<file path="src/rtl/ctc_word_timing.sv">
// rtl/ctc_word_timing.sv - word-frame timing, instruction fetch, pointer and carry latch ahead of ARC
//
// Purpose: generates the 56-bit-time word frame (start, sync, serial
// instruction is, word-select ws) for the ARC arithmetic block. It fetches one
// instruction per word, executes it in the following word, holds pointer P and
// latches ARC's end-of-word carry.
//
// Ports:
//   cph2        in   system clock, rising edge
//   rst         in   asynchronous active-high reset
//   inst_req    out  one-cycle request for the next instruction (T43)
//   inst_in     in   10-bit instruction word
//   inst_vld    in   inst_in valid, only honoured at T44
//   carry       in   ARC carry, sampled at T55 of arithmetic words
//   sync        out  instruction-time marker, T45..T54
//   is          out  serial instruction bit, LSB first during sync
//   ws          out  registered word-select
//   start       out  high during T0
//   carry_flag  out  carry of the last executed arithmetic word
//   ptr         out  pointer register P
module ctc_word_timing #(
  parameter int          WORD_LEN = 56,
  parameter logic [9:0]  NOP_INST = 10'h000
) (
  input  logic       cph2,
  input  logic       rst,
  output logic       inst_req,
  input  logic [9:0] inst_in,
  input  logic       inst_vld,
  input  logic       carry,
  output logic       sync,
  output logic       is,
  output logic       ws,
  output logic       start,
  output logic       carry_flag,
  output logic [3:0] ptr
);

  // Frame landmarks, anchored to the end of the word.
  localparam logic [5:0] T_LAST    = 6'(WORD_LEN - 1);
  localparam logic [5:0] T_REQ     = 6'(WORD_LEN - 13);
  localparam logic [5:0] T_SAMPLE  = 6'(WORD_LEN - 12);
  localparam logic [5:0] T_SYNC_LO = 6'(WORD_LEN - 11);
  localparam logic [5:0] T_SYNC_HI = 6'(WORD_LEN - 2);

  localparam logic [1:0] TYPE_MISC  = 2'b00;
  localparam logic [1:0] TYPE_PTR   = 2'b01;
  localparam logic [1:0] TYPE_ARITH = 2'b10;

  logic [5:0] t_q, t_d;
  logic [9:0] fetch_q, fetch_d;
  // Only the fields the executing word needs are kept: type, field and n.
  logic [1:0] exec_type_q, exec_type_d;
  logic [2:0] exec_field_q, exec_field_d;
  logic [3:0] exec_n_q, exec_n_d;
  logic [3:0] p_q, p_d;
  logic       cf_q, cf_d;
  logic       ws_q, ws_d;
  logic [5:0] is_idx;

  // Word-select for digit d of a word executing (type, field) with pointer p.
  function automatic logic ws_decode(input logic [1:0] typ, input logic [2:0] fld,
                                     input logic [3:0] p, input logic [3:0] d);
    logic [3:0] lo;
    logic [3:0] hi;
    lo = 4'd0;
    hi = 4'd0;
    case (fld)
      3'b000:  begin lo = p;     hi = p;     end
      3'b001:  begin lo = 4'd3;  hi = 4'd12; end
      3'b010:  begin lo = 4'd0;  hi = 4'd1;  end
      3'b011:  begin lo = 4'd0;  hi = 4'd13; end
      3'b100:  begin lo = 4'd3;  hi = 4'd13; end
      3'b101:  begin lo = 4'd2;  hi = 4'd2;  end
      3'b110:  begin lo = 4'd13; hi = 4'd13; end
      default: begin lo = 4'd0;  hi = p;     end
    endcase
    if (typ == TYPE_MISC) begin
      ws_decode = 1'b1;
    end else if (typ == TYPE_ARITH) begin
      ws_decode = (d >= lo) && (d <= hi);
    end else begin
      ws_decode = 1'b0;
    end
  endfunction

  always_comb begin
    t_d          = (t_q == T_LAST) ? 6'd0 : t_q + 6'd1;
    fetch_d      = fetch_q;
    exec_type_d  = exec_type_q;
    exec_field_d = exec_field_q;
    exec_n_d     = exec_n_q;
    p_d          = p_q;
    cf_d         = cf_q;

    // A word arriving late is dropped in favour of a no-op.
    if (t_q == T_SAMPLE) begin
      fetch_d = inst_vld ? inst_in : NOP_INST;
    end

    // End of word: retire the executing word and promote the fetched one.
    if (t_q == T_LAST) begin
      if (exec_type_q == TYPE_PTR && exec_n_q <= 4'd13) begin
        p_d = exec_n_q;
      end
      if (exec_type_q == TYPE_ARITH) begin
        cf_d = carry;
      end
      exec_type_d  = fetch_q[1:0];
      exec_field_d = fetch_q[4:2];
      exec_n_d     = fetch_q[9:6];
    end

    // Decoded from next-state values so the registered ws lines up with t
    // and a new word already sees the updated pointer.
    ws_d = ws_decode(exec_type_d, exec_field_d, p_d, t_d[5:2]);
  end

  always_ff @(posedge cph2 or posedge rst) begin
    if (rst) begin
      t_q          <= 6'd0;
      fetch_q      <= NOP_INST;
      exec_type_q  <= NOP_INST[1:0];
      exec_field_q <= NOP_INST[4:2];
      exec_n_q     <= NOP_INST[9:6];
      p_q          <= 4'd0;
      cf_q         <= 1'b0;
      ws_q         <= 1'b0;
    end else begin
      t_q          <= t_d;
      fetch_q      <= fetch_d;
      exec_type_q  <= exec_type_d;
      exec_field_q <= exec_field_d;
      exec_n_q     <= exec_n_d;
      p_q          <= p_d;
      cf_q         <= cf_d;
      ws_q         <= ws_d;
    end
  end

  assign is_idx     = t_q - T_SYNC_LO;
  assign start      = (t_q == 6'd0);
  assign sync       = (t_q >= T_SYNC_LO) && (t_q <= T_SYNC_HI);
  assign inst_req   = (t_q == T_REQ);
  assign is         = sync ? fetch_q[is_idx[3:0]] : 1'b0;
  assign ws         = ws_q;
  assign carry_flag = cf_q;
  assign ptr        = p_q;

endmodule

</file>
<file path="config.mk">
export PLATFORM = asap7
export DESIGN_NAME = ctc_word_timing
export DESIGN_NICKNAME = d
export VERILOG_FILES = /design/src/rtl/ctc_word_timing.sv
export SDC_FILE = /design/constraint.sdc
export NUM_CORES = 1
export LEC_CHECK = 0
export BUFFER_PORTS_ARGS = -buffer_cell BUFx2_ASAP7_75t_R
export CAP_MARGIN = 40
export CORE_ASPECT_RATIO = 1.25
export CORE_MARGIN = 1
export CORE_UTILIZATION = 45
export CORNER = TC
export DETAILED_ROUTE_END_ITERATION = 16
export PLACE_DENSITY = 0.74
export SLEW_MARGIN = 20
export SYNTH_ARGS = -nofsm -noshare
export SYNTH_HDL_FRONTEND = slang
export SYNTH_SLANG_ARGS = --single-unit
</file>
<file path="constraint.sdc">
# times in ps, capacitances in fF
create_clock -name cph2 -period 400 [get_ports cph2]
set_input_delay 80 -clock cph2 [delete_from_list [all_inputs] [get_ports cph2]]
set_output_delay 80 -clock cph2 [all_outputs]
set_load 3 [all_outputs]
</file>
======== After elaboration in Yosys (flattened, before gate mapping) ========
Index checks and enable logic that the tools add are counted.
word-level totals
  flip-flop bits (word level) ............. 31
  latch bits .............................. 0
  memory bits (writable) .................. 0
  bits in read-only memories .............. 0
  input bits .............................. 14
  memories kept ........................... 0
operators by class
  $add $sub $neg .......................... 2
  $mul .................................... 0
  div/mod/pow operators ................... 0
  $lt $le $gt $ge ......................... 6
  equality and inequality tests ........... 12
  shift-type cells ........................ 0
  mux-type cells .......................... 13
  bitwise logic cells ..................... 0
  reduce and logical (&&, ||, !) cells .... 9
operator list
  kind                                                      count
  case mux 4 bit (4 select lines)                           2
  == test 6 bit, second input constant                      3
  two-way mux 10 bit                                        1
  == test 3 bit, second input constant                      3
  two-way mux 4 bit                                         2
  adder 6 x 1 -> 6 bit, second input constant               1
  == test 3 x 2 -> 1 bit, second input constant             2
  greater-or-equal comparator 6 bit, second input constant  1
  <= comparator 6 bit, second input constant                1
  logical NOT 6 bit                                         1
  two-way mux 6 bit                                         1
  < comparator 4 x 5 -> 1 bit, second input constant        1
  binary-select mux 1 bit (select 4 bit)                    1
  == test 2 bit, second input constant                      2
  greater-or-equal comparator 4 bit                         1
  <= comparator 4 bit                                       1
  <= comparator 4 bit, second input constant                1
  two-way mux 1 bit                                         4
  subtractor 4 bit, second input constant                   1
  == test 3 x 1 -> 1 bit, second input constant             1
  logical AND 1 bit                                         3
  logical NOT 3 bit                                         1
  two-way mux 3 bit                                         1
  OR reduction 3 bit                                        1
  5 further kinds                                           5

======== Depth between registers and ports, before layout ========
Gate-level depths: netlist (run 1).
  word-level depth ........................ 9
  mapped depth ............................ 10
  depth with buffers taken out ............ 9

======== Worst setup path after synthesis (run 1) ========
OpenSTA, ideal clock, no wires.
  path type ............................... register -> register
  start ................................... reg t_q[0]
  end ..................................... reg ws_q, in the netlist ws
  arrival time ............................ 361.9 ps
  required time ........................... 391.6 ps
  path slack .............................. 29.7 ps
  stages on the path, launching flop included .. 11
  cell sequence ........................... DFFASRHQNx1 BUFx4f OR4x1 OR3x2 BUFx6f AOI21x1 AO211x2 AND4x1 OA31x2 AOI211x1 AO22x2
between the ends
  cells in the longest elaborated chain, start to end .. 9
ends and longest elaborated chain
  element                                                                    line     RTL
  start, declared                                                            50       logic [5:0] t_q, t_d;
  start signal, assigned                                                     130      t_q <= t_d;
  == test 6 bit                                                              88, 102
  two-way mux 3 bit                                                          102      if (t_q == T_LAST) begin
  == test 3 bit, or another cell as far along                                68       case (fld)
  OR reduction 3 bit (no source line) or OR reduction 2 bit (tied branches)  n/a
  case mux 4 bit (4 select lines)                                            68
  <= comparator 4 bit or greater-or-equal comparator 4 bit (tied branches)   81       ws_decode = (d >= lo) && (d <= hi);
  logical AND 1 bit                                                          81
  two-way mux 1 bit                                                          80       end else if (typ == TYPE_ARITH) begin
  two-way mux 1 bit *                                                        78       if (typ == TYPE_MISC) begin
  via ws_d                                                                   58       logic ws_q, ws_d;
  end signal, assigned                                                       137      ws_q <= ws_d;
  end, declared                                                              58
Mark *: on every way through the listed nets, which the timed path passes. The rest lies on a longest branch.
A chain may end at the register's enable or synchronous reset.

======== Worst setup path after layout (run 1) ========
  start ................................... reg t_q[1]
  end ..................................... out is
between the ends
  cells in the longest elaborated chain, start to end .. 4
ends and longest elaborated chain
  element                                  line  RTL
  subtractor 4 bit                         141   assign is_idx = t_q - T_SYNC_LO;
  binary-select mux 1 bit (select 4 bit)   145   assign is = sync ? fetch_q[is_idx[3:0]] : 1'b0;
  two-way mux 1 bit (implied by the code)  145
  two-way mux 1 bit *                      145
  end, declared                            32    output logic is,
Every way passes the cells marked *; elsewhere a longest branch is shown, timed or not. The select of a mux whose other input is x is not followed.

==> flow_summary.html, run 1 <==
<table>
<tr><th>Metric</th><th>Value</th></tr>
<tr><th colspan="2">Status</th></tr>
<tr><td>Status</td><td>finished, final reports clean</td></tr>
<tr><th colspan="2">Timing</th></tr>
<tr><td>Crit share post-route</td><td>97.7%</td></tr>
<tr><td>Unrepaired setup endpoints after global routing</td><td>false</td></tr>
<tr><td>Pin slew with the least headroom to its limit</td><td>86.6 ps</td></tr>
<tr><td>Maximum operating frequency</td><td>2560 MHz</td></tr>
<tr><td>Max-slew violation count</td><td>0</td></tr>
<tr><td>Crit path setup slack, layout</td><td>9.08 ps</td></tr>
<tr><td>Clock Skew</td><td>5.37 ps</td></tr>
<tr><td>Final number of setup-violating endpoints</td><td>0</td></tr>
<tr><td>Worst slew slack as a fraction of its limit</td><td>72.9%</td></tr>
<tr><td>Post-layout min period</td><td>391 ps</td></tr>
<tr><td>Final hold violations</td><td>0</td></tr>
<tr><td>Worst hold-check slack</td><td>33.9 ps</td></tr>
<tr><td>Setup TNS</td><td>0 ps</td></tr>
<tr><th colspan="2">Logic synthesis</th></tr>
<tr><td>Cell area after technology mapping</td><td>28.7 um2</td></tr>
<tr><td>Instance count of the mapped netlist</td><td>218</td></tr>
<tr><td>Cell variety after synth</td><td>40</td></tr>
<tr><td>Mean instance size in the synthesized netlist</td><td>0.132 um2</td></tr>
<tr><td>Yosys warns</td><td>1</td></tr>
<tr><td>Sequential share of the synthesized area</td><td>40.9%</td></tr>
<tr><td>Synth Register Bits</td><td>31</td></tr>
<tr><th colspan="2">Worst setup path</th></tr>
<tr><td>Maximum fanout encountered on the critical timing path</td><td>13</td></tr>
<tr><td>Reg2Reg Launch Point</td><td>t_q[0]</td></tr>
<tr><td>CP arrival</td><td>311 ps</td></tr>
<tr><td>FF-to-FF path depth</td><td>9</td></tr>
<tr><td>Setup CP Type</td><td>reg2out</td></tr>
<tr><td>Critical Path Source</td><td>t_q[1]</td></tr>
<tr><td>Worst path required time</td><td>320 ps</td></tr>
<tr><td>Capturing element type of the critical path</td><td>output pin</td></tr>
<tr><td>Type of element launching the critical path</td><td>register</td></tr>
<tr><th colspan="2">Global routing</th></tr>
<tr><td>Number of global-route vias before repair</td><td>2100</td></tr>
<tr><td>Combined global-route utilization of all metal layers</td><td>6.90%</td></tr>
<tr><td>Largest net degree at the start of global routing</td><td>18</td></tr>
<tr><td>Overall overflow remaining after global route</td><td>0</td></tr>
<tr><td>First-pass GRT wire length</td><td>906 um</td></tr>
<tr><th colspan="2">Clock network</th></tr>
<tr><td>Clock root cell</td><td>BUFx2_ASAP7_75t_R</td></tr>
<tr><td>Clock Latency Late Sink</td><td>53 ps</td></tr>
<tr><td>Clk slew on worst S/H paths</td><td>35 ps</td></tr>
<tr><td>CTS tree</td><td>done</td></tr>
<tr><td>Total number of H-tree levels</td><td>2</td></tr>
<tr><td>Number of buffers between clock root and the deepest sink</td><td>2</td></tr>
<tr><td>Sink count of the clock tree</td><td>31</td></tr>
<tr><td>CTS Hold Bufs</td><td>0</td></tr>
<tr><td>Clock buffers created by TritonCTS</td><td>5</td></tr>
<tr><th colspan="2">Detailed routing</th></tr>
<tr><td>Detail Route M3 WL</td><td>294 um</td></tr>
<tr><td>Vias</td><td>2137</td></tr>
<tr><td>Via/cell ratio</td><td>6.11</td></tr>
<tr><td>Detailed-route DRC error count</td><td>0</td></tr>
<tr><td>Drt pass-1 iters</td><td>3</td></tr>
<tr><td>Violation count after the first detailed-route iteration</td><td>53</td></tr>
<tr><td>Total length of routed wires</td><td>538 um</td></tr>
<tr><td>M4 Routed Length</td><td>40 um</td></tr>
<tr><td>Average wire per standard cell</td><td>1.54 um</td></tr>
<tr><td>Number of nets with antenna violations after routing</td><td>0</td></tr>
<tr><td>Detailed-routing wirelength on M2</td><td>192 um</td></tr>
<tr><th colspan="2">Layout</th></tr>
<tr><td>Share of layout cells above drive strength 1</td><td>31.5%</td></tr>
<tr><td>Antenna fix cells</td><td>0</td></tr>
<tr><td>Count of non-filler cells in the finished layout</td><td>350</td></tr>
<tr><td>Sequential Area</td><td>11.8 um2</td></tr>
<tr><td>Final net count</td><td>299</td></tr>
<tr><td>Area taken by multi-input logic gates</td><td>14.4 um2</td></tr>
<tr><td>Filler cell count</td><td>366</td></tr>
<tr><td>Area growth, synth to finish</td><td>22.1%</td></tr>
<tr><th colspan="2">Power and ir drop</th></tr>
<tr><td>Comb pwr share</td><td>8.8%</td></tr>
<tr><td>Static power due to leakage</td><td>30.3 nW</td></tr>
<tr><td>Switching Fraction</td><td>32.4%</td></tr>
<tr><td>Maximum ir drop on the vdd rail</td><td>1.27 mV</td></tr>
<tr><td>Switching power</td><td>0.0431 mW</td></tr>
<tr><td>Power Density</td><td>3790 nW/um2</td></tr>
<tr><td>Sequential share of power</td><td>45.5%</td></tr>
<tr><td>Clock power share</td><td>45.7%</td></tr>
<tr><td>Int Pwr</td><td>0.0898 mW</td></tr>
<tr><th colspan="2">Worst hold path</th></tr>
<tr><td>Worst min-delay path category</td><td>in2async</td></tr>
<tr><th colspan="2">Place</th></tr>
<tr><td>Routability congestion estimate</td><td>0.560</td></tr>
<tr><td>Placed insts</td><td>337</td></tr>
<tr><td>Number of buffers added on ports</td><td>23</td></tr>
<tr><td>Total half-perimeter wirelength after legalization and detailed placement</td><td>434 um</td></tr>
<tr><td>Worst setup slack after placement</td><td>29.3 ps</td></tr>
<tr><th colspan="2">Die</th></tr>
<tr><td>Starting Density</td><td>47.0%</td></tr>
<tr><td>Vert. Die Dim</td><td>10.9 um</td></tr>
<tr><td>Horiz. Die Dim</td><td>9.15 um</td></tr>
<tr><td>Row cnt</td><td>32</td></tr>
<tr><td>Count of pins on the block boundary</td><td>24</td></tr>
<tr><td>Area of the die</td><td>100 um2</td></tr>
<tr><td>Core ar.</td><td>61.1 um2</td></tr>
<tr><th colspan="2">Run</th></tr>
<tr><td>Max-cap violation count</td><td>0</td></tr>
</table>
## final cells by class
class / count / share of cell area [%]
Multi-Input combinational cell: 141 / 41.2
Tap cell: 64 / 5.32
Clock buffer: 6 / 1.62
Timing Repair Buffer: 39 / 9.31
Tie cell: 31 / 3.87
Sequential cell: 31 / 33.5
Inverter: 36 / 4.70
Clock inverter: 2 / 0.499
## worst max-delay path: stages (launching register included)
cell,delay [ps]
DFFASRHQNx1_ASAP7_75t_R,68
BUFx4f_ASAP7_75t_R,33
AND2x2_ASAP7_75t_R,25
AO21x1_ASAP7_75t_R,21
OA21x2_ASAP7_75t_R,23
OR3x1_ASAP7_75t_R,32
OAI21x1_ASAP7_75t_R,10
AND2x2_ASAP7_75t_R,21
BUFx2_ASAP7_75t_R,22
## layer usage
layer | global-route usage (%) | share of wire [%] | vias to the layer above
M1 | - | - | 850
M5 | 2.01 | 2.0 | 0
M6 | 0 | 0 | 0
M3 | 15.8 | 55 | 86
M2 | 12.8 | 36 | 1190
M7 | 0 | 0 | -
M4 | 2.60 | 7.4 | 11
## timing repair
action / in CTS / in global routing
gates resized for setup: 1 / 2
cloned: 0 / 1
endpoints found under the setup margin: 1 / 1
pin swaps: 0 / 0
setup buffers: 0 / 4
## kinds of logic after synthesis
logic type | count (synthesis) | share of synthesized area [%]
and+or+nand+nor | 76 | 24.6
AOI/OAI and AO/OA | 61 | 23.5
buffers and inverters | 45 | 8.68
DFF | 31 | 40.9
xor gates and xnor gates | 3 | 1.73
adders and majority gates | 1 | 0.457
other | 1 | 0.152
## stage by stage
stage	instance area (um2)	util, %	total power [mW]
after global routing	35.1	57.4	0.137
after detailed placement	33.8	55.3	0.0742
final	35.1	57.4	0.133
after global placement	33.5	54.8	0.0732
after CTS	34.6	56.6	0.133
after floorplan	30.0	-	0.0702
## layout by cell type (no fill, tap or decap), drive strengths merged, types with 5 or more instances in the layout
| cell | n |
|---|---|
| BUF | 45 |
| INV | 38 |
| DFFASRHQN | 31 |
| TIEHI | 31 |
| AO21 | 28 |
| AND3 | 15 |
| AND2 | 15 |
| NAND2 | 14 |
| OR3 | 12 |
| OA21 | 9 |
| AOI21 | 6 |
| NOR2 | 5 |
| AND4 | 5 |
## power by group through the flow
stage	Clock (mW)	Sequential, mW	Combinational (mW)
after global routing	0.0638	0.0605	0.0126
final	0.0608	0.0604	0.0117
after CTS	0.0611	0.0605	0.0117
after detailed placement	0	0.0625	0.0117
after global placement	0	0.0625	0.0107
after floorplan	0	0.0622	0.00797
## registers in the layout (all words and copies together) (netlist names)
register / flops
fetch_q: 10
t_q: 6
exec_n_q: 4
ptr: 4
exec_field_q: 3
exec_type_q: 2
carry_flag: 1
ws: 1
## worst paths after layout
check / endpoint / slack (ps)
worst max-delay path: is / 9
worst min-delay path: exec_n_q[1] / 34
worst max register to register: ws / 16
worst min register to register: exec_n_q[1] / 68
max in group asynchronous: t_q[5] / 302
min in group cph2: carry_flag / 42
## cell usage after synthesis
master	count	area share [%]
INVx1_ASAP7_75t_R	34	5.2
DFFASRHQNx1_ASAP7_75t_R	31	41
AO21x1_ASAP7_75t_R	26	7.9
AND2x2_ASAP7_75t_R	15	4.6
AND3x1_ASAP7_75t_R	15	4.6
NAND2x1_ASAP7_75t_R	14	4.3
OR3x1_ASAP7_75t_R	11	3.3
OA21x2_ASAP7_75t_R	9	3.2
AOI21x1_ASAP7_75t_R	6	2.4
AND4x1_ASAP7_75t_R	5	1.8
BUFx2_ASAP7_75t_R	5	1.3
NOR2x1_ASAP7_75t_R	5	1.5
AND5x1_ASAP7_75t_R	3	1.2
OA211x2_ASAP7_75t_R	3	1.2
AO21x2_ASAP7_75t_R	2	0.71
AO221x1_ASAP7_75t_R	2	1.0
AO32x1_ASAP7_75t_R	2	0.81
BUFx6f_ASAP7_75t_R	2	1.0
INVx3_ASAP7_75t_R	2	0.51
OA22x2_ASAP7_75t_R	2	1.0
OA31x2_ASAP7_75t_R	2	1.5
OAI21x1_ASAP7_75t_R	2	0.81
OR4x1_ASAP7_75t_R	2	0.71
OR5x1_ASAP7_75t_R	2	0.81
AO211x2_ASAP7_75t_R	1	0.81
AO22x1_ASAP7_75t_R	1	0.46
AO22x2_ASAP7_75t_R	1	0.51
AOI211x1_ASAP7_75t_R	1	0.61
BUFx3_ASAP7_75t_R	1	0.30
BUFx4f_ASAP7_75t_R	1	0.41
MAJx2_ASAP7_75t_R	1	0.46
NAND3x1_ASAP7_75t_R	1	0.56
NOR3x1_ASAP7_75t_R	1	0.56
OAI22x1_ASAP7_75t_R	1	0.51
OR2x2_ASAP7_75t_R	1	0.30
OR3x2_ASAP7_75t_R	1	0.36
TIEHIx1_ASAP7_75t_R	1	0.15
XNOR2x1_ASAP7_75t_R	1	0.61
XNOR2x2_ASAP7_75t_R	1	0.56
XOR2x2_ASAP7_75t_R	1	0.56
Power figures use the tool's default switching activity.
==> run 2, diff against run 1 <==
==> constraint.sdc (replaced) <==
# times in ps, capacitances in fF
create_clock -name cph2 -period 379 [get_ports cph2]
set_input_delay 75.8 -clock cph2 [delete_from_list [all_inputs] [get_ports cph2]]
set_output_delay 75.8 -clock cph2 [all_outputs]
set_load 3 [all_outputs]
==> run 2 against run 1 <==
  * Register-to-register slack got worse by 9 ps
  * Clock power is 6.9% higher
  * Worst setup slack worse by 3.1 ps
  * Critical path depth unchanged
  * Flip-flop and latch count is the same
  * Sequential share of layout area shrank 0.48 points
  * Combinational power barely moved
  * Sequential power increased by 5.8%
==> flow_summary.html, run 2 (synthesis results as in run 1) <==
<table>
<tr><th>Metric</th><th>Value</th></tr>
<tr><th colspan="2">Die</th></tr>
<tr><td>Core ar.</td><td>61.1 um2 (unchanged)</td></tr>
<tr><td>Vert. Die Dim</td><td>10.9 um (unchanged)</td></tr>
<tr><td>Row cnt</td><td>32 (unchanged)</td></tr>
<tr><td>Starting Density</td><td>47.0% (unchanged)</td></tr>
<tr><td>Horiz. Die Dim</td><td>9.15 um (unchanged)</td></tr>
<tr><td>Area of the die</td><td>100 um2 (unchanged)</td></tr>
<tr><td>Count of pins on the block boundary</td><td>24 (unchanged)</td></tr>
<tr><th colspan="2">Detailed routing</th></tr>
<tr><td>Detailed-routing wirelength on M2</td><td>191 um (-0.52%)</td></tr>
<tr><td>M4 Routed Length</td><td>40 um (unchanged)</td></tr>
<tr><td>Vias</td><td>2153 (+0.75%)</td></tr>
<tr><td>Total length of routed wires</td><td>553 um (+2.8%)</td></tr>
<tr><td>Number of nets with antenna violations after routing</td><td>0 (unchanged)</td></tr>
<tr><td>Detailed-route DRC error count</td><td>0 (unchanged)</td></tr>
<tr><td>Detail Route M3 WL</td><td>309 um (+5.1%)</td></tr>
<tr><td>Violation count after the first detailed-route iteration</td><td>52 (-1.9%)</td></tr>
<tr><td>Average wire per standard cell</td><td>1.56 um (+1.6%)</td></tr>
<tr><td>Via/cell ratio</td><td>6.08 (-0.39%)</td></tr>
<tr><td>Drt pass-1 iters</td><td>3 (unchanged)</td></tr>
<tr><th colspan="2">Clock network</th></tr>
<tr><td>Clock Latency Late Sink</td><td>51 ps (-2 ps)</td></tr>
<tr><td>CTS Hold Bufs</td><td>0 (unchanged)</td></tr>
<tr><td>Total number of H-tree levels</td><td>2 (unchanged)</td></tr>
<tr><td>Sink count of the clock tree</td><td>31 (unchanged)</td></tr>
<tr><td>Clock root cell</td><td>BUFx2_ASAP7_75t_R</td></tr>
<tr><td>CTS tree</td><td>done</td></tr>
<tr><td>Number of buffers between clock root and the deepest sink</td><td>2 (unchanged)</td></tr>
<tr><td>Clock buffers created by TritonCTS</td><td>5 (unchanged)</td></tr>
<tr><td>Clk slew on worst S/H paths</td><td>28 ps (-7 ps)</td></tr>
<tr><th colspan="2">Status</th></tr>
<tr><td>Status</td><td>finished, final reports clean</td></tr>
<tr><th colspan="2">Layout</th></tr>
<tr><td>Share of layout cells above drive strength 1</td><td>32.4% (+0.95 points)</td></tr>
<tr><td>Area growth, synth to finish</td><td>23.8%</td></tr>
<tr><td>Final net count</td><td>304 (+1.7%)</td></tr>
<tr><td>Top Registers</td><td>fetch_q: 10 flops, t_q: 6 flops</td></tr>
<tr><td>Final design utilization</td><td>58.2% (+0.84 points)</td></tr>
<tr><td>Largest register FFs</td><td>10 (unchanged)</td></tr>
<tr><td>Reg with most FFs</td><td>fetch_q</td></tr>
<tr><td>Antenna fix cells</td><td>0 (unchanged)</td></tr>
<tr><td>Leading cell type in the layout, fill and taps excluded</td><td>INVx1_ASAP7_75t_R</td></tr>
<tr><td>Most frequent cells in the layout</td><td>INVx1_ASAP7_75t_R (33), DFFASRHQNx1_ASAP7_75t_R (31), TIEHIx1_ASAP7_75t_R (31)</td></tr>
<tr><th colspan="2">Worst setup path</th></tr>
<tr><td>Setup CP Type</td><td>reg2out</td></tr>
<tr><td>Capturing element type of the critical path</td><td>output pin</td></tr>
<tr><td>Maximum fanout encountered on the critical timing path</td><td>8 (-5)</td></tr>
<tr><td>CP arrival</td><td>297 ps (-14 ps)</td></tr>
<tr><td>Type of element launching the critical path</td><td>register</td></tr>
<tr><td>Cell chain of the critical path</td><td>BUFx6f -&gt; AND2x2 -&gt; AO21x1 -&gt; OA21x2 -&gt; OR3x1 -&gt; OAI21x1 -&gt; AND2x2 -&gt; BUFx6f</td></tr>
<tr><td>Crit-path slowest cell</td><td>DFFASRHQNx1_ASAP7_75t_R</td></tr>
<tr><td>Worst path required time</td><td>303 ps (-17 ps)</td></tr>
<tr><td>Slowest cell delay on critical path</td><td>69 ps (about the same)</td></tr>
<tr><th colspan="2">Timing</th></tr>
<tr><td>Final number of setup-violating endpoints</td><td>0 (unchanged)</td></tr>
<tr><td>Crit share post-route</td><td>98.4%</td></tr>
<tr><td>Unrepaired setup endpoints after global routing</td><td>true</td></tr>
<tr><td>Post-layout min period</td><td>373 ps</td></tr>
<tr><td>Clock Skew</td><td>4.49 ps (-0.889 ps)</td></tr>
<tr><td>Max-slew violation count</td><td>0 (unchanged)</td></tr>
<tr><td>Maximum operating frequency</td><td>2680 MHz</td></tr>
<tr><td>Worst slew slack as a fraction of its limit</td><td>71.8% (-1.1 points)</td></tr>
<tr><td>Final hold violations</td><td>0 (unchanged)</td></tr>
<tr><td>Pin slew with the least headroom to its limit</td><td>90.2 ps (+3.57 ps)</td></tr>
<tr><th colspan="2">Worst hold path</th></tr>
<tr><td>Worst min-delay path category</td><td>in2reg</td></tr>
<tr><th colspan="2">Global routing</th></tr>
<tr><td>Overall overflow remaining after global route</td><td>0 (unchanged)</td></tr>
<tr><td>Largest net degree at the start of global routing</td><td>32 (+14)</td></tr>
<tr><td>First-pass GRT wire length</td><td>917 um (+1.2%)</td></tr>
<tr><td>Combined global-route utilization of all metal layers</td><td>7.05% (+0.15 points)</td></tr>
<tr><td>Number of global-route vias before repair</td><td>2043 (-2.7%)</td></tr>
<tr><th colspan="2">Power and ir drop</th></tr>
<tr><td>Maximum ir drop on the vdd rail</td><td>1.05 mV (-18%)</td></tr>
<tr><td>Static power due to leakage</td><td>31.8 nW (+5.0%)</td></tr>
<tr><td>Post-route total power</td><td>0.141 mW (+6.1%)</td></tr>
<tr><td>Power Density</td><td>3960 nW/um2 (+4.5%)</td></tr>
<tr><th colspan="2">Place</th></tr>
<tr><td>Total half-perimeter wirelength after legalization and detailed placement</td><td>426 um (-2.0%)</td></tr>
<tr><td>Routability congestion estimate</td><td>0.541 (-3.4%)</td></tr>
<tr><td>Number of buffers added on ports</td><td>23 (unchanged)</td></tr>
<tr><th colspan="2">Run</th></tr>
<tr><td>Max-cap violation count</td><td>0 (unchanged)</td></tr>
</table>
-- run 2: worst paths after layout --
check	from	endpoint	slack, ps	cells after the start
setup / recovery	t_q[1]	is	6	8
hold / removal	carry	carry_flag	44	2
setup reg to reg	t_q[1]	ws	7	12
hold reg to reg	carry_flag	carry_flag	69	2
max in group asynchronous	rst	t_q[4]	296	3
min in group asynchronous	rst	exec_n_q[3]	54	3
-- run 2: layout make-up --
cell class | instances | area, um2
Inverter | 36 | 1.65
Multi-Input combinational cell | 142 | 14.6
Timing Repair Buffer | 43 | 3.67
Clock buffer | 7 | 0.744
Tap cell | 64 | 1.87
Tie cell | 31 | 1.36
Sequential cell | 31 | 11.8
Fill cell | 363 | 25.5
-- run 2: layer usage --
| metal | track usage, % | vias up | part of all wire (%) |
|---|---|---|---|
| M7 | 0 | - | 0 |
| M6 | 0 | 0 | 0 |
| M5 | 2.01 | 0 | 1.8 |
| M4 | 2.24 | 9 | 7.2 |
| M3 | 16.0 | 93 | 56 |
| M2 | 13.7 | 1192 | 35 |
| M1 | - | 859 | - |
-- run 2: timing repair --
action / CTS / global route
endpoints found under the hold margin: 0 / 0
gates cloned: 0 / 1
endpoints found under the setup margin: 1 / 2
gates resized for setup: 2 / 3
setup buffers: 6 / 2
pin swaps: 0 / 3
-- run 2: through the flow --
step                area (um2)  setup WS, ps  hold WS [ps]  TNS (ps)  std cells
floorplan                 30.0          8.70          46.6         0        248
global placement          33.8          25.3          70.9         0        338
detailed placement        33.8          21.0          71.2         0        338
CTS                       35.2          1.54          43.2         0        351
global route              35.6         -5.68          40.6     -9.54        354
finish                    35.6          5.99          44.2         0        354
-- run 2: critical path: cells and delay by family (launching register included) --
family                 cells  cell delay (ps)
and+or+nand+nor            3               77
AOI/OAI and AO/OA          3               54
buffers and inverters      2               45
DFF                        1               69
-- run 2: report_power, final --
group | total (mW) | internal, mW | leakage, nW | switching [mW]
Sequential | 0.0639 | 0.0624 | 4.85 | 0.00156
Clock | 0.0650 | 0.0332 | 0.887 | 0.0318
Combinational | 0.0120 | 0.00501 | 26.1 | 0.00693
==> run 3, diff against run 2 <==
--- a/config.mk
+++ b/config.mk
@@ -13,6 +13,7 @@
 export CORNER = TC
 export DETAILED_ROUTE_END_ITERATION = 16
 export PLACE_DENSITY = 0.74
+export RECOVER_POWER = 25
 export SLEW_MARGIN = 20
 export SYNTH_ARGS = -nofsm -noshare
 export SYNTH_HDL_FRONTEND = slang
==> run 3 against run 2 <==
  * Via count down 0.28%
  * Worst hold slack better by 0.15 ps
  * Critical path type unchanged
  * Wire length unchanged
  * Sequential power about the same
  * Highest routed layer unchanged
==> flow_summary.html, run 3 (synthesis results as in run 1) <==
<table>
<tr><th>Metric</th><th>Value</th></tr>
<tr><th colspan="2">Clock network</th></tr>
<tr><td>Sink count of the clock tree</td><td>31 (unchanged)</td></tr>
<tr><td>Total number of H-tree levels</td><td>2 (unchanged)</td></tr>
<tr><td>CTS Hold Bufs</td><td>0 (unchanged)</td></tr>
<tr><td>Number of buffers between clock root and the deepest sink</td><td>2 (unchanged)</td></tr>
<tr><td>Clk slew on worst S/H paths</td><td>28 ps (about the same)</td></tr>
<tr><td>Clock buffers created by TritonCTS</td><td>5 (unchanged)</td></tr>
<tr><td>Clock root cell</td><td>BUFx2_ASAP7_75t_R</td></tr>
<tr><td>CTS tree</td><td>done</td></tr>
<tr><td>Clock Latency Late Sink</td><td>51 ps (about the same)</td></tr>
<tr><th colspan="2">Place</th></tr>
<tr><td>Number of buffers added on ports</td><td>23 (unchanged)</td></tr>
<tr><td>Routability congestion estimate</td><td>0.541 (unchanged)</td></tr>
<tr><td>Worst setup slack after placement</td><td>21.0 ps (unchanged)</td></tr>
<tr><td>Total half-perimeter wirelength after legalization and detailed placement</td><td>426 um (unchanged)</td></tr>
<tr><td>Cell area reported after detailed placement</td><td>33.8 um2 (unchanged)</td></tr>
<tr><th colspan="2">Detailed routing</th></tr>
<tr><td>Average wire per standard cell</td><td>1.56 um (unchanged)</td></tr>
<tr><td>Violation count after the first detailed-route iteration</td><td>47 (-9.6%)</td></tr>
<tr><td>Total length of routed wires</td><td>553 um (unchanged)</td></tr>
<tr><td>Via/cell ratio</td><td>6.06 (-0.28%)</td></tr>
<tr><td>Detailed-route DRC error count</td><td>0 (unchanged)</td></tr>
<tr><td>Number of nets with antenna violations after routing</td><td>0 (unchanged)</td></tr>
<tr><td>Drt pass-1 iters</td><td>3 (unchanged)</td></tr>
<tr><td>Vias</td><td>2147 (-0.28%)</td></tr>
<tr><th colspan="2">Worst hold path</th></tr>
<tr><td>Number of cells on the worst hold path</td><td>2 (unchanged)</td></tr>
<tr><td>Endpoint, Worst Hold</td><td>carry_flag</td></tr>
<tr><td>Worst min-delay path category</td><td>in2reg</td></tr>
<tr><td>Launch point of the worst hold path</td><td>carry</td></tr>
<tr><th colspan="2">Layout</th></tr>
<tr><td>Most frequent cells in the layout</td><td>INVx1_ASAP7_75t_R (33), DFFASRHQNx1_ASAP7_75t_R (31), TIEHIx1_ASAP7_75t_R (31)</td></tr>
<tr><td>Share of layout cells above drive strength 1</td><td>32.4% (unchanged)</td></tr>
<tr><td>Top Registers</td><td>fetch_q: 10 flops, t_q: 6 flops</td></tr>
<tr><td>Leading cell type in the layout, fill and taps excluded</td><td>INVx1_ASAP7_75t_R</td></tr>
<tr><td>Largest register FFs</td><td>10 (unchanged)</td></tr>
<tr><td>Area growth, synth to finish</td><td>23.8% (about the same)</td></tr>
<tr><td>Final std cell area, no fill</td><td>35.6 um2 (about the same)</td></tr>
<tr><td>Reg with most FFs</td><td>fetch_q</td></tr>
<tr><td>Antenna fix cells</td><td>0 (unchanged)</td></tr>
<tr><td>Final net count</td><td>304 (unchanged)</td></tr>
<tr><th colspan="2">Timing</th></tr>
<tr><td>Final number of setup-violating endpoints</td><td>0 (unchanged)</td></tr>
<tr><td>Worst slew slack as a fraction of its limit</td><td>59.0% (-13 points)</td></tr>
<tr><td>Unrepaired setup endpoints after global routing</td><td>true</td></tr>
<tr><td>Final hold violations</td><td>0 (unchanged)</td></tr>
<tr><td>Worst hold-check slack</td><td>44.3 ps (+0.150 ps)</td></tr>
<tr><td>Crit path setup slack, layout</td><td>6.28 ps (+0.287 ps)</td></tr>
<tr><td>Crit share post-route</td><td>98.3% (about the same)</td></tr>
<tr><td>Clock Skew</td><td>4.39 ps (-0.0978 ps)</td></tr>
<tr><td>Pin slew with the least headroom to its limit</td><td>131 ps (+41.1 ps)</td></tr>
<tr><td>Max-slew violation count</td><td>0 (unchanged)</td></tr>
<tr><td>Post-layout min period</td><td>373 ps (-0.287 ps)</td></tr>
<tr><td>Maximum operating frequency</td><td>2680 MHz (about the same)</td></tr>
<tr><th colspan="2">Die</th></tr>
<tr><td>Vert. Die Dim</td><td>10.9 um (unchanged)</td></tr>
<tr><td>Starting Density</td><td>47.0% (unchanged)</td></tr>
<tr><td>Area of the die</td><td>100 um2 (unchanged)</td></tr>
<tr><td>Count of pins on the block boundary</td><td>24 (unchanged)</td></tr>
<tr><td>Core ar.</td><td>61.1 um2 (unchanged)</td></tr>
<tr><td>Row cnt</td><td>32 (unchanged)</td></tr>
<tr><td>Horiz. Die Dim</td><td>9.15 um (unchanged)</td></tr>
<tr><th colspan="2">Worst setup path</th></tr>
<tr><td>Type of element launching the critical path</td><td>register</td></tr>
<tr><td>FF-to-FF End</td><td>ws</td></tr>
<tr><td>FF-to-FF path depth</td><td>12 (unchanged)</td></tr>
<tr><td>Setup CP Type</td><td>reg2out</td></tr>
<tr><td>CP arrival</td><td>297 ps (about the same)</td></tr>
<tr><td>Maximum fanout encountered on the critical timing path</td><td>8 (unchanged)</td></tr>
<tr><td>Worst path required time</td><td>303 ps (about the same)</td></tr>
<tr><td>Capturing element type of the critical path</td><td>output pin</td></tr>
<tr><td>Reg2Reg Launch Point</td><td>t_q[1]</td></tr>
<tr><td>Minimum setup slack among reg-to-reg paths</td><td>8 ps (about the same)</td></tr>
<tr><td>Critical Path Source</td><td>t_q[1]</td></tr>
<tr><th colspan="2">Run</th></tr>
<tr><td>Max-cap violation count</td><td>0 (unchanged)</td></tr>
<tr><th colspan="2">Power and ir drop</th></tr>
<tr><td>Static power due to leakage</td><td>31.8 nW (-0.11%)</td></tr>
<tr><td>Power Density</td><td>3960 nW/um2 (about the same)</td></tr>
<tr><td>Maximum ir drop on the vdd rail</td><td>1.04 mV (about the same)</td></tr>
<tr><th colspan="2">Global routing</th></tr>
<tr><td>Largest net degree at the start of global routing</td><td>32 (unchanged)</td></tr>
<tr><td>Combined global-route utilization of all metal layers</td><td>7.05% (unchanged)</td></tr>
<tr><td>Number of global-route vias before repair</td><td>2043 (unchanged)</td></tr>
<tr><td>First-pass GRT wire length</td><td>917 um (unchanged)</td></tr>
<tr><td>Overall overflow remaining after global route</td><td>0 (unchanged)</td></tr>
<tr><th colspan="2">Status</th></tr>
<tr><td>Status</td><td>finished, final reports clean</td></tr>
</table>
[run 3: how the worst max path moves through the flow]
stage | endpoint | slack, ps | cells past startpoint
3_3_place_gp | ws | 25 | 8
6_report | is | 6 | 8
2_1_floorplan | ws | 9 | 10
3_5_place_dp | ws | 21 | 9
4_1_cts | ws | 2 | 10
5_1_grt | is | -6 | 9
[run 3: critical path, stage by stage, from the launching register on]
cell	delay, ps
DFFASRHQNx1_ASAP7_75t_R	69
BUFx6f_ASAP7_75t_R	28
AND2x2_ASAP7_75t_R	21
AO21x1_ASAP7_75t_R	21
OA21x2_ASAP7_75t_R	23
OR3x1_ASAP7_75t_R	32
OAI21x1_ASAP7_75t_R	10
AND2x2_ASAP7_75t_R	24
BUFx6f_ASAP7_75t_R	17
[run 3: area by class of cell]
class                      count  area, um2
timing repair buffer          43       3.66
inverter                      36       1.65
multi-input combinational    142       14.6
clock buffer                   7      0.744
sequential                    31       11.8
tap                           64       1.87
tie                           31       1.36
fill                         364       25.5
[run 3: layer usage]
metal	wire, um	part of all wire [%]	vias to the layer above	GRT usage [%]
M1	-	-	859	-
M2	191	35	1187	13.7
M3	310	56	91	16.0
M4	40	7.2	10	2.24
M5	11	2.0	0	2.01
M6	0	0	0	0
M7	0	0	-	0
[run 3: through the flow]
stage	total power [mW]	std cells	utilization [%]	TNS (ps)
3_3_place_gp	0.0775	338	55.4	0
4_1_cts	0.141	351	57.7	0
3_5_place_dp	0.0776	338	55.4	0
2_1_floorplan	0.0741	248	-	0
5_1_grt	0.146	354	58.2	-9.54
6_report	0.141	354	58.2	0
[run 3: power breakdown]
group | switching (mW) | internal [mW] | total [mW]
clock | 0.0317 | 0.0332 | 0.0649
sequential | 0.00156 | 0.0624 | 0.0639
combinational | 0.00692 | 0.00494 | 0.0119
total | 0.0402 | 0.101 | 0.141
[run 3: repair_timing]
item / CTS / global route
resized for setup: 2 / 3
pin swaps: 0 / 3
setup buffers: 6 / 2
endpoints found under the setup margin: 1 / 2
cloned: 0 / 1
